<file path="src/rtl/axis_uart_tx.sv">
// AXI-Stream slave to UART transmitter.
// Accepts one character per handshake and shifts it out on tx as a start bit, DATA_WIDTH data
// bits LSB first, an optional parity bit and STOP_BITS stop bits. A character latched with
// tlast closes a frame: it may be followed by FRAME_GAP idle bit periods, and frame_done
// pulses once when the frame (including its gap) has finished.
module axis_uart_tx #(
  parameter int DATA_WIDTH = 8,
  parameter int CLK_DIV    = 16,
  parameter int PARITY     = 0,
  parameter int STOP_BITS  = 1,
  parameter int FRAME_GAP  = 0
) (
  input  logic                  clk,
  input  logic                  rst,
  input  logic [DATA_WIDTH-1:0] s_axis_tdata,
  input  logic                  s_axis_tvalid,
  output logic                  s_axis_tready,
  input  logic                  s_axis_tlast,
  output logic                  tx,
  output logic                  busy,
  output logic                  frame_done
);

  localparam int BAUD_W = (CLK_DIV > 1) ? $clog2(CLK_DIV) : 1;
  localparam int BIT_W  = $clog2(DATA_WIDTH + 1);
  localparam int GAP_W  = (FRAME_GAP > 1) ? $clog2(FRAME_GAP) : 1;

  localparam logic [BAUD_W-1:0] BAUD_LAST = BAUD_W'(CLK_DIV - 1);
  localparam logic [BIT_W-1:0]  DATA_LAST = BIT_W'(DATA_WIDTH - 1);
  localparam logic [BIT_W-1:0]  STOP_LAST = BIT_W'(STOP_BITS - 1);
  localparam logic [GAP_W-1:0]  GAP_LAST  = GAP_W'((FRAME_GAP > 0) ? FRAME_GAP - 1 : 0);

  typedef enum logic [2:0] {
    ST_IDLE,
    ST_START,
    ST_DATA,
    ST_PARITY,
    ST_STOP,
    ST_GAP
  } state_t;

  state_t                state, state_next;
  logic [BAUD_W-1:0]     baud_cnt, baud_next;
  logic [BIT_W-1:0]      bit_cnt, bit_next;
  logic [GAP_W-1:0]      gap_cnt, gap_next;
  logic [DATA_WIDTH-1:0] shift_q, shift_next;
  logic                  last_q;
  logic                  par_q;
  logic                  tx_next;
  logic                  busy_next;
  logic                  done_next;
  logic                  baud_end;
  logic                  handshake;

  // The block only listens while idle, and never while reset is being applied.
  assign s_axis_tready = (state == ST_IDLE) && !rst;
  assign handshake     = s_axis_tvalid && s_axis_tready;
  assign baud_end      = (baud_cnt == BAUD_LAST);

  // State, counters, latched character and registered line outputs.
  // NOTE: every register here is written with <= so all of them sample the pre-edge values
  // computed by the combinational processes, independent of statement order.
  always_ff @(posedge clk) begin
    if (rst) begin
      state      <= ST_IDLE;
      baud_cnt   <= '0;
      bit_cnt    <= '0;
      gap_cnt    <= '0;
      shift_q    <= '0;
      last_q     <= 1'b0;
      par_q      <= 1'b0;
      tx         <= 1'b1;
      busy       <= 1'b0;
      frame_done <= 1'b0;
    end else begin
      state      <= state_next;
      baud_cnt   <= baud_next;
      bit_cnt    <= bit_next;
      gap_cnt    <= gap_next;
      shift_q    <= shift_next;
      tx         <= tx_next;
      busy       <= busy_next;
      frame_done <= done_next;
      if (handshake) begin
        last_q <= s_axis_tlast;
        par_q  <= (PARITY == 1) ? ~^s_axis_tdata : ^s_axis_tdata;
      end
    end
  end

  // Next-state logic: walks the character one bit period at a time.
  // NOTE: every signal assigned below gets a default first, so no path can leave one
  // unassigned and infer a latch.
  always_comb begin
    state_next = state;
    baud_next  = (state == ST_IDLE || baud_end) ? '0 : baud_cnt + 1'b1;
    bit_next   = bit_cnt;
    gap_next   = gap_cnt;
    shift_next = shift_q;
    case (state)
      ST_IDLE: begin
        if (handshake) begin
          state_next = ST_START;
          shift_next = s_axis_tdata;
        end
      end
      ST_START: begin
        if (baud_end) begin
          state_next = ST_DATA;
          bit_next   = '0;
        end
      end
      ST_DATA: begin
        if (baud_end) begin
          if (bit_cnt == DATA_LAST) begin
            state_next = (PARITY != 0) ? ST_PARITY : ST_STOP;
            bit_next   = '0;
          end else begin
            bit_next   = bit_cnt + 1'b1;
            shift_next = shift_q >> 1;
          end
        end
      end
      ST_PARITY: begin
        if (baud_end) begin
          state_next = ST_STOP;
          bit_next   = '0;
        end
      end
      ST_STOP: begin
        if (baud_end) begin
          if (bit_cnt == STOP_LAST) begin
            state_next = (last_q && (FRAME_GAP > 0)) ? ST_GAP : ST_IDLE;
            gap_next   = '0;
          end else begin
            bit_next = bit_cnt + 1'b1;
          end
        end
      end
      ST_GAP: begin
        if (baud_end) begin
          if (gap_cnt == GAP_LAST) state_next = ST_IDLE;
          else                     gap_next   = gap_cnt + 1'b1;
        end
      end
      default: state_next = ST_IDLE;
    endcase
  end

  // Output logic: line level and status for the state being entered at the next edge.
  always_comb begin
    case (state_next)
      ST_START:  tx_next = 1'b0;
      ST_DATA:   tx_next = shift_next[0];
      ST_PARITY: tx_next = par_q;
      default:   tx_next = 1'b1;
    endcase
    busy_next = (state_next != ST_IDLE);
    done_next = (state != ST_IDLE) && (state_next == ST_IDLE) && last_q;
  end

endmodule

</file>
<file path="config.mk">
export PLATFORM = asap7
export DESIGN_NAME = axis_uart_tx
export DESIGN_NICKNAME = d
export VERILOG_FILES = /design/src/rtl/axis_uart_tx.sv
export SDC_FILE = /design/constraint.sdc
export NUM_CORES = 1
export LEC_CHECK = 0
export BUFFER_PORTS_ARGS = -buffer_cell BUFx2_ASAP7_75t_R
export CELL_PAD_IN_SITES_DETAIL_PLACEMENT = 1
export CELL_PAD_IN_SITES_GLOBAL_PLACEMENT = 2
export CORE_MARGIN = 2
export CORE_UTILIZATION = 41
export CORNER = BC
export DETAILED_ROUTE_END_ITERATION = 8
export HOLD_SLACK_MARGIN = 10.0
export PLACE_DENSITY = 0.9
export SLEW_MARGIN = 20
export SYNTH_ARGS = -nofsm -noshare
export SYNTH_HDL_FRONTEND = slang
export SYNTH_SLANG_ARGS = --single-unit
</file>
<file path="constraint.sdc">
# times in ps, capacitances in fF
create_clock -name clk -period 688 [get_ports clk]
set_clock_uncertainty 20 [all_clocks]
set_input_delay 34.4 -clock clk [delete_from_list [all_inputs] [get_ports clk]]
set_output_delay 34.4 -clock clk [all_outputs]
set_load 0.5 [all_outputs]
</file>
==> metrics.txt, run 1 <==
RSZ-0062 raised after global routing no; row count 24; Max clock buf depth 2; clock latency on the worst-skew pair 37 ps; Sw Share 27.1%; post-CTS setup buffers 0; Comb power frac 21.2%; CTS clk-pin slew, worst paths 33 ps; vias per cell 6.12; synth top area cells DFFHQNx1, NOR2x1, XNOR2x2, OA21x2, INVx1; gr busiest metal M2; core area 44.1 sq um; status complete, no violations; # resized after CTS 0; Hold-fix buffers, CTS 15; Fillers 312; Initial Utilization 43.9%; DRT antenna net count 0; max-cap violations 0; clock tree from TritonCTS done; drt first pass iters 3; main flop type after synthesis DFFHQNx1; first-pass GRT wire length 627 um; DRC violations left 0; crit path DAT 261 ps; Die X-Extent 10.9 um; GRT M4 Usage 1.23%; routing usage on M3 7.87%; CTS Sinks 24; Total GRT Usage 3.93%; synthesized area 19.4 sq um; WL per Instance 1.68 um; Critical Path Start Type flip-flop; Fmax achieved 4.14 GHz; Flop pwr share 54.0%; Fin. Hold Viols 0; ys async rst share 0%; vias in the first global route 1374; Detail Placement HPWL 288 um; H-tree levels 1; P_int 0.0786 mW; Final Util 51.4%; Crit. End Element flip-flop; Root Driver BUFx2; synthesized instance count 150; Leak Pwr 13.4 nW; Tot Pwr 0.108 mW; post-synth top area cell DFFHQNx1; Cell variety after synth 32; nets 190; Antenna Cells 0; crit path time final 242 ps; IO Port Bufs 15; Max VDD drop 1.06 mV; Chip Height 10.9 um; Syn Nets 162; Place WS 436 ps; cts bufs inserted 3; Slew @ Worst Pin 80.8 ps; Slew headroom 74.8%; Final WS setup 446 ps; Slew Viols, Final 0; M2 usage 8.73%; Area after DPL 21.2 sq um; initial DRC count 21; area delta synth->final 17.0%; clock share of power 24.7%; final setup TNS 0 ps; Syn Area/Cell 0.129 sq um; vias post-DR 1378; synth warn 1; final WL 378 um; Req. time, crit path 707 ps; final worst-path cycle share 35.1%; peak fanout along the critical path 9; I/O pin total 16; largest net degree at the start of global routing 17; NetSw 0.0292 mW; GRT overflow 0; Yosys reg bits 24; finished layout cell area 22.7 sq um; setup violators final 0; Synth top area share 36.1%; WS Path Type flip-flop to flip-flop; RePlAce Congestion 0.511; pwr dens 4750 nW/um^2; Seq/Total Area, Yosys 36.1%; layout cell share with drive strength beyond 1 40.1%; type of the most critical hold path input port to flip-flop; full die area 118 sq um
[Yosys cell counts (4+ instances only)]
library cell,n
AND3x1,6
INVx1,19
OA211x2,4
DFFHQNx1,24
AND2x2,6
NAND2x1,9
AO21x1,5
XNOR2x2,7
OA21x2,10
NOR2x1,14
OR3x1,5
AO32x1,6
OAI21x1,5
[power groups by stage]
stage / Sequential [mW] / Combinational, mW / Clock (mW)
after floorplan: 0.0597 / 0.0177 / 0
after global placement: 0.0603 / 0.0209 / 0
after detailed placement: 0.0603 / 0.0211 / 0
after CTS: 0.0582 / 0.0230 / 0.0265
after global routing: 0.0584 / 0.0240 / 0.0282
final: 0.0582 / 0.0229 / 0.0267
[worst max-delay path: stages (launching register included)]
cell      delay, ps
DFFHQNx1         57
OR4x1            53
OR4x1            31
OA211x2          31
OR5x1            33
AO21x2           18
[registers in the layout (all words and copies together), names as in the netlist]
register    flops
baud_cnt        4
bit_cnt         4
busy            1
frame_done      1
last_q          1
par_q           1
shift_q         8
state           3
tx              1
[cells by family after synthesis]
logic type      after synthesis  share of synthesized area, %
compound gates               39                          23.9
xor+xnor                      8                          6.62
buf+inv                      26                          7.52
flops                        24                          36.1
simple gates                 53                          25.9
[final cells by class]
type	instances	area [sq um]	share of cell area [%]
clock buffers	4	0.335	1.48
inverters	19	0.831	3.67
multi-input cells	100	10.9	48.2
flip-flops and latches	24	7.00	30.9
well taps	48	1.40	6.17
repair buffers	30	2.19	9.65
[metal layers]
metal	vias to the layer above	wire length [um]
M2	743	161
M1	568	-
M5	0	14
M7	-	0
M3	53	177
M6	0	0
M4	14	25
[final timing paths]
kind,from,endpoint,slack [ps],depth (start not counted)
max,baud_cnt[0]$_SDFF_PP0_,tx$_SDFF_PP1_,446,5
min,s_axis_tvalid,shift_q[3]$_SDFFE_PP0P_,12,3
max reg2reg,baud_cnt[0]$_SDFF_PP0_,tx$_SDFF_PP1_,446,5
min reg2reg,last_q$_SDFFE_PP0P_,frame_done$_SDFF_PP0_,22,2
[placed cells by master, fill, tap and decap left out, types with 4 or more instances in the layout]
master / n
AO21x1: 5
INVx1: 19
OAI21x1: 5
NAND2x1: 9
XNOR2x2: 7
NOR2x1: 14
OR3x1: 5
AND3x1: 6
AO32x1: 6
OA211x2: 4
DFFHQNx1: 24
OA21x2: 10
BUFx2: 33
AND2x2: 6
[per-stage QoR]
step           hold WS (ps)  cells
2_1_floorplan          17.6    150
3_3_place_gp           22.6    206
3_5_place_dp           21.5    206
4_1_cts                12.4    225
5_1_grt                11.5    225
6_report               12.0    225
Power figures use the tool's default switching activity.
==> inputs of run 2 (changes only) <==
CORE_UTILIZATION = 34   (was 41)
PLACE_DENSITY = 0.81   (was 0.9)
clock period = 200 ps   (was 688 ps; I/O delays follow)
==> run 2 against run 1 <==
  * The flow now finishes with violations (setup timing)
  * Setup slack got worse by 450 ps
  * Final cell count increased by 25%
  * Via count increased by 17%
  * Critical path type unchanged
  * Highest routed layer unchanged
==> metrics.txt, run 2 (synthesized netlist as in run 1, its figures left out) <==
status finished with violations (was complete, no violations); violated checks setup timing; WL per Instance 1.70 um (was 1.68 um); RSZ-0062 raised after global routing yes (was no); Largest regs shift_q: 8 flops, baud_cnt: 4 flops, bit_cnt: 4 flops (unchanged); row count 27 (was 24); final worst-path cycle share 103% (was 35.1%); RePlAce Congestion 0.552 (was 0.511); clock tree from TritonCTS done (unchanged); GRT overflow 0 (unchanged); R2R Path Start baud_cnt[0]$_SDFF_PP0_ (unchanged); pwr dens 14300 nW/um^2 (was 4750 nW/um^2); Biggest register shift_q (unchanged); cells along the critical path OR4x2 > OR4x1 > OA211x2 > OR5x1 > AO21x2 (was OR4x1 > OR4x1 > OA211x2 > OR5x1 > AO21x2); Slew headroom 82.8% (was 74.8%); initial DRC count 30 (was 21); Die X-Extent 11.5 um (was 10.9 um); vias post-DR 1616 (was 1378); full die area 133 sq um (was 118 sq um); CTS clk-pin slew, worst paths 32 ps (was 33 ps); Chip Height 11.5 um (was 10.9 um); Fmax achieved 4.84 GHz (was 4.14 GHz); r2r setup slk -7 ps (was 446 ps); Max VDD drop 3.27 mV (was 1.06 mV); Critical Path Max Stage Delay 48 ps (was 57 ps); placed insts 242 (was 206); Req. time, crit path 219 ps (was 707 ps); core area 54.3 sq um (was 44.1 sq um); post-CTS setup buffers 0 (unchanged); DRT antenna net count 0 (unchanged); Antenna Cells 0 (unchanged); P_int 0.281 mW (was 0.0786 mW); final WL 479 um (was 378 um); setup violators final 3 (was 0); nets 241 (was 190); Endpoint, Worst Hold shift_q[1]$_SDFFE_PP0P_ (was shift_q[3]$_SDFFE_PP0P_); Worst Hold Depth 6 (was 3); Crit. End Element flip-flop (unchanged); Total GRT Usage 4.46% (was 3.93%); Final WS setup -6.80 ps (was 446 ps); Detail Placement HPWL 350 um (was 288 um); Slew Viols, Final 0 (unchanged); Fin. Hold Viols 0 (unchanged); IO Port Bufs 15 (unchanged); WS Path Type flip-flop to flip-flop (unchanged); Buf/Inv on CP 0 (unchanged); Root Driver BUFx2 (unchanged); vias in the first global route 1727 (was 1374); cts bufs inserted 3 (unchanged); max-cap violations 0 (unchanged); area delta synth->final 40.1% (was 17.0%); DRC violations left 0 (unchanged); vias per cell 5.73 (was 6.12); first-pass GRT wire length 779 um (was 627 um); crit path time final 207 ps (was 242 ps); Area after DPL 24.1 sq um (was 21.2 sq um); H-tree levels 1 (unchanged); finished layout cell area 27.1 sq um (was 22.7 sq um); clock share of power 22.1% (was 24.7%); Sw Share 27.5% (was 27.1%); Slew @ Worst Pin 55.2 ps (was 80.8 ps); Final Instance Count excl. Fillers 282 (was 225); Final Util 50.0% (was 51.4%); Critical Path Start Type flip-flop (unchanged); most frequent cells in the layout BUFx2, BUFx3, DFFHQNx1 (was BUFx2, DFFHQNx1, INVx1); slowest stage cell, crit path DFFHQNx2 (was DFFHQNx1); Leak Pwr 18.5 nW (was 13.4 nW); FF-to-FF path depth 5 (unchanged); Flop pwr share 51.5% (was 54.0%); Top Family by Delay on Critical Path simple AND/OR/NAND/NOR gates (unchanged); peak fanout along the critical path 5 (was 9); crit path DAT 226 ps (was 261 ps); Tot Pwr 0.387 mW (was 0.108 mW); Initial Utilization 35.7% (was 43.9%); Comb power frac 26.5% (was 21.2%); Place WS -9.46 ps (was 436 ps); type of the most critical hold path input port to flip-flop (unchanged); hold_sp rst (was s_axis_tvalid); CTS Sinks 24 (unchanged); leading cell type in the layout, fill and taps excluded BUFx2 (unchanged); I/O pin total 16 (unchanged); RR Endpoint tx$_SDFF_PP1_ (unchanged); clock latency on the worst-skew pair 37 ps (about the same); largest net degree at the start of global routing 16 (was 17); Max clock buf depth 2 (unchanged); layout cell share with drive strength beyond 1 56.1% (was 40.1%); drt first pass iters 2 (was 3); NetSw 0.106 mW (was 0.0292 mW); max reg flops 8 (unchanged)
## run 2: cell types whose count changed in the layout (fill, tap and decap cells not counted), sizes merged
cell  previous run  this run
BUF             34        85
## run 2: area by class of cell
class / instances / area, sq um
clock buffers: 4 / 0.292
fillers: 401 / 27.2
inverters: 19 / 0.831
multi-input cells: 100 / 11.0
flip-flops and latches: 24 / 7.04
well taps: 54 / 1.57
repair buffers: 81 / 6.40
## run 2: per-layer routing
layer / track usage (%) / routed length (um)
M2: 8.44 / 178
M3: 10.2 / 255
M4: 1.80 / 36
M5: 0.940 / 8
M6: 0 / 0
M7: 0 / 0
## run 2: power by group through the flow
| stage | Sequential, mW | Combinational [mW] | Clock (mW) |
|---|---|---|---|
| final | 0.199 | 0.103 | 0.0854 |
| after CTS | 0.199 | 0.101 | 0.0853 |
| after global placement | 0.206 | 0.0838 | 0 |
| after global routing | 0.200 | 0.107 | 0.0911 |
| after floorplan | 0.205 | 0.0608 | 0 |
| after detailed placement | 0.206 | 0.0855 | 0 |
## run 2: repair_timing
| item | CTS | global route |
|---|---|---|
| resized for setup | 3 | 2 |
| endpoints found under the setup margin | 6 | 12 |
| hold buffers | 36 | 0 |
| cloned | 0 | 0 |
| hold endpoints to repair | 19 | 0 |
| pin swaps | 3 | 6 |
## run 2: worst max-delay path by stage
stage / startpoint / to / slack (ps) / cells past startpoint
finish: baud_cnt[0]$_SDFF_PP0_ / tx$_SDFF_PP1_ / -7 / 5
global route: baud_cnt[0]$_SDFF_PP0_ / frame_done$_SDFF_PP0_ / -9 / 5
CTS: baud_cnt[0]$_SDFF_PP0_ / tx$_SDFF_PP1_ / -7 / 5
detailed placement: baud_cnt[0]$_SDFF_PP0_ / tx$_SDFF_PP1_ / -9 / 5
global placement: baud_cnt[0]$_SDFF_PP0_ / tx$_SDFF_PP1_ / -7 / 5
floorplan: baud_cnt[0]$_SDFF_PP0_ / tx$_SDFF_PP1_ / -19 / 6
## run 2: tightest hold or removal path: cells and delay by family
family,cells,cell delay (ps)
AO/OA/AOI/OAI,1,6
buffers and inverters,5,64
## run 2: per-stage QoR
step / setup TNS [ps] / hold slack [ps]
floorplan: -43.7 / -6.84
global placement: -11.6 / 6.15
detailed placement: -26.4 / 6.63
CTS: -12.0 / 11.0
global route: -34.3 / 12.3
finish: -13.2 / 11.5
==> inputs of run 3 (changes only) <==
BUFFER_PORTS_ARGS = -buffer_cell BUFx4_ASAP7_75t_R   (was -buffer_cell BUFx2_ASAP7_75t_R)
==> run 3 against run 2 <==
  * The flow still finishes with violations (setup timing)
  * Register-to-register slack about the same
  * Combinational power increased by 4%
  * Routed wire length is 3.8% lower
  * Setup slack gained 1.2 ps
  * Final cell count decreased by 1.1%
  * Utilization grew 0.59 points
  * Total power rose by 2.6%
  * Maximum frequency increased by 0.59%
  * Hold slack lost 0.092 ps
  * Design area up 1.2%
  * Die area is the same
  * Sequential share of layout area decreased by 0.36 points
  * Critical endpoint unchanged
==> metrics.txt, run 3 (synthesized netlist as in run 1, its figures left out) <==
final worst-path cycle share 103% (about the same); hold_sp s_axis_tdata[3] (was rst); area delta synth->final 41.8% (was 40.1%); DRC violations left 0 (unchanged); vias post-DR 1589 (was 1616); WL per Instance 1.65 um (was 1.70 um); Final Instance Count excl. Fillers 279 (was 282); setup violators final 2 (was 3); full die area 133 sq um (unchanged); violated checks setup timing (unchanged); DRT antenna net count 0 (unchanged); vias per cell 5.70 (was 5.73); Slew Viols, Final 0 (unchanged); CTS Sinks 24 (unchanged); initial DRC count 48 (was 30); Detail Placement HPWL 332 um (was 350 um); Slew @ Worst Pin 56.9 ps (was 55.2 ps); status finished with violations (unchanged); Die X-Extent 11.5 um (unchanged); Place WS -11.6 ps (was -9.46 ps); H-tree levels 1 (unchanged); core area 54.3 sq um (unchanged); first-pass GRT wire length 750 um (was 779 um); clock tree from TritonCTS done (unchanged); final WL 461 um (was 479 um); pwr dens 14500 nW/um^2 (was 14300 nW/um^2); cts bufs inserted 3 (unchanged); CTS clk-pin slew, worst paths 33 ps (was 32 ps); Max clock buf depth 2 (unchanged); RePlAce Congestion 0.513 (was 0.552); max-cap violations 0 (unchanged); nets 238 (was 241); Chip Height 11.5 um (unchanged); max reg flops 8 (unchanged); R2R Path Start baud_cnt[0]$_SDFF_PP0_ (unchanged); Max VDD drop 3.54 mV (was 3.27 mV); crit path DAT 225 ps (was 226 ps); GRT overflow 0 (unchanged); Fin. Hold Viols 0 (unchanged); placed insts 240 (was 242); drt first pass iters 3 (was 2); largest net degree at the start of global routing 16 (unchanged); type of the most critical hold path input port to flip-flop (unchanged); Crit. End Element flip-flop (unchanged); Root Driver BUFx2 (unchanged); Antenna Cells 0 (unchanged); Final Util 50.6% (was 50.0%); Total GRT Usage 4.24% (was 4.46%); I/O pin total 16 (unchanged); Leak Pwr 19.1 nW (was 18.5 nW); Fmax achieved 4.86 GHz (was 4.84 GHz); vias in the first global route 1673 (was 1727); Biggest register shift_q (unchanged); row count 27 (unchanged); Req. time, crit path 219 ps (about the same); IO Port Bufs 15 (unchanged); WS Path Type flip-flop to flip-flop (unchanged); Tot Pwr 0.397 mW (was 0.387 mW); Final WS setup -5.59 ps (was -6.80 ps); most frequent cells in the layout BUFx2, BUFx3, DFFHQNx1 (unchanged); leading cell type in the layout, fill and taps excluded BUFx2 (unchanged); hold slack 11.4 ps (was 11.5 ps); layout cell share with drive strength beyond 1 55.6% (was 56.1%); clock latency on the worst-skew pair 37 ps (about the same); RSZ-0062 raised after global routing yes (unchanged); Critical Path Start Type flip-flop (unchanged); Largest regs shift_q: 8 flops, baud_cnt: 4 flops, bit_cnt: 4 flops (unchanged); Initial Utilization 35.7% (unchanged); peak fanout along the critical path 6 (was 5); crit path time final 206 ps (was 207 ps); Slew headroom 82.2% (was 82.8%); crit path from baud_cnt[0]$_SDFF_PP0_ (unchanged)
## run 3: cell types whose count changed in the layout (fill, tap and decap cells not counted), sizes merged
cell | previous run | this run
BUF | 85 | 82
## run 3: path summary, 6_finish.rpt
check / end / slack (ps) / cells after the start
worst max-delay path: tx$_SDFF_PP1_ / -6 / 5
worst max register to register: tx$_SDFF_PP1_ / -6 / 5
worst min-delay path: shift_q[3]$_SDFFE_PP0P_ / 11 / 5
worst min register to register: frame_done$_SDFF_PP0_ / 24 / 2
## run 3: metrics by stage
stage               cell area, sq um  TNS [ps]
finish                          27.5     -9.55
global route                    27.5     -32.7
CTS                             27.2     -9.98
detailed placement              24.4     -59.5
global placement                24.4     -36.8
floorplan                       19.4     -43.7
## run 3: repair_timing
action | in CTS | in global routing
pin swaps | 8 | 9
setup endpoints to repair | 13 | 12
hold buffers | 31 | 1
resized for setup | 4 | 1
setup buffers | 1 | 2
hold endpoints to repair | 18 | 1
## run 3: power breakdown
part	switching, mW	internal [mW]
Clock	0.0590	0.0326
Sequential	0.00551	0.194
Combinational	0.0419	0.0646
Total	0.106	0.291
## run 3: worst max-delay path, cell delays in order (launching register included)
cell,delay (ps)
DFFHQNx2,47
OR4x2,39
OR4x1,26
OA211x2,30
OR5x1,27
AO21x2,17
## run 3: cell type report
type | instances | area (sq um)
fill | 384 | 26.9
multi-input combinational | 100 | 11.1
sequential | 24 | 7.03
timing repair buffer | 78 | 6.63
tap | 54 | 1.57
inverter | 19 | 0.831
clock buffer | 4 | 0.335
## run 3: routing by layer
metal / global-route usage, % / up-vias / wire length (um)
M2: 8.22 / 867 / 177
M5: 0.697 / 0 / 6
M1: - / 664 / -
M3: 9.62 / 51 / 242
M6: 0 / 0 / 0
M7: 0 / - / 0
M4: 1.74 / 7 / 34
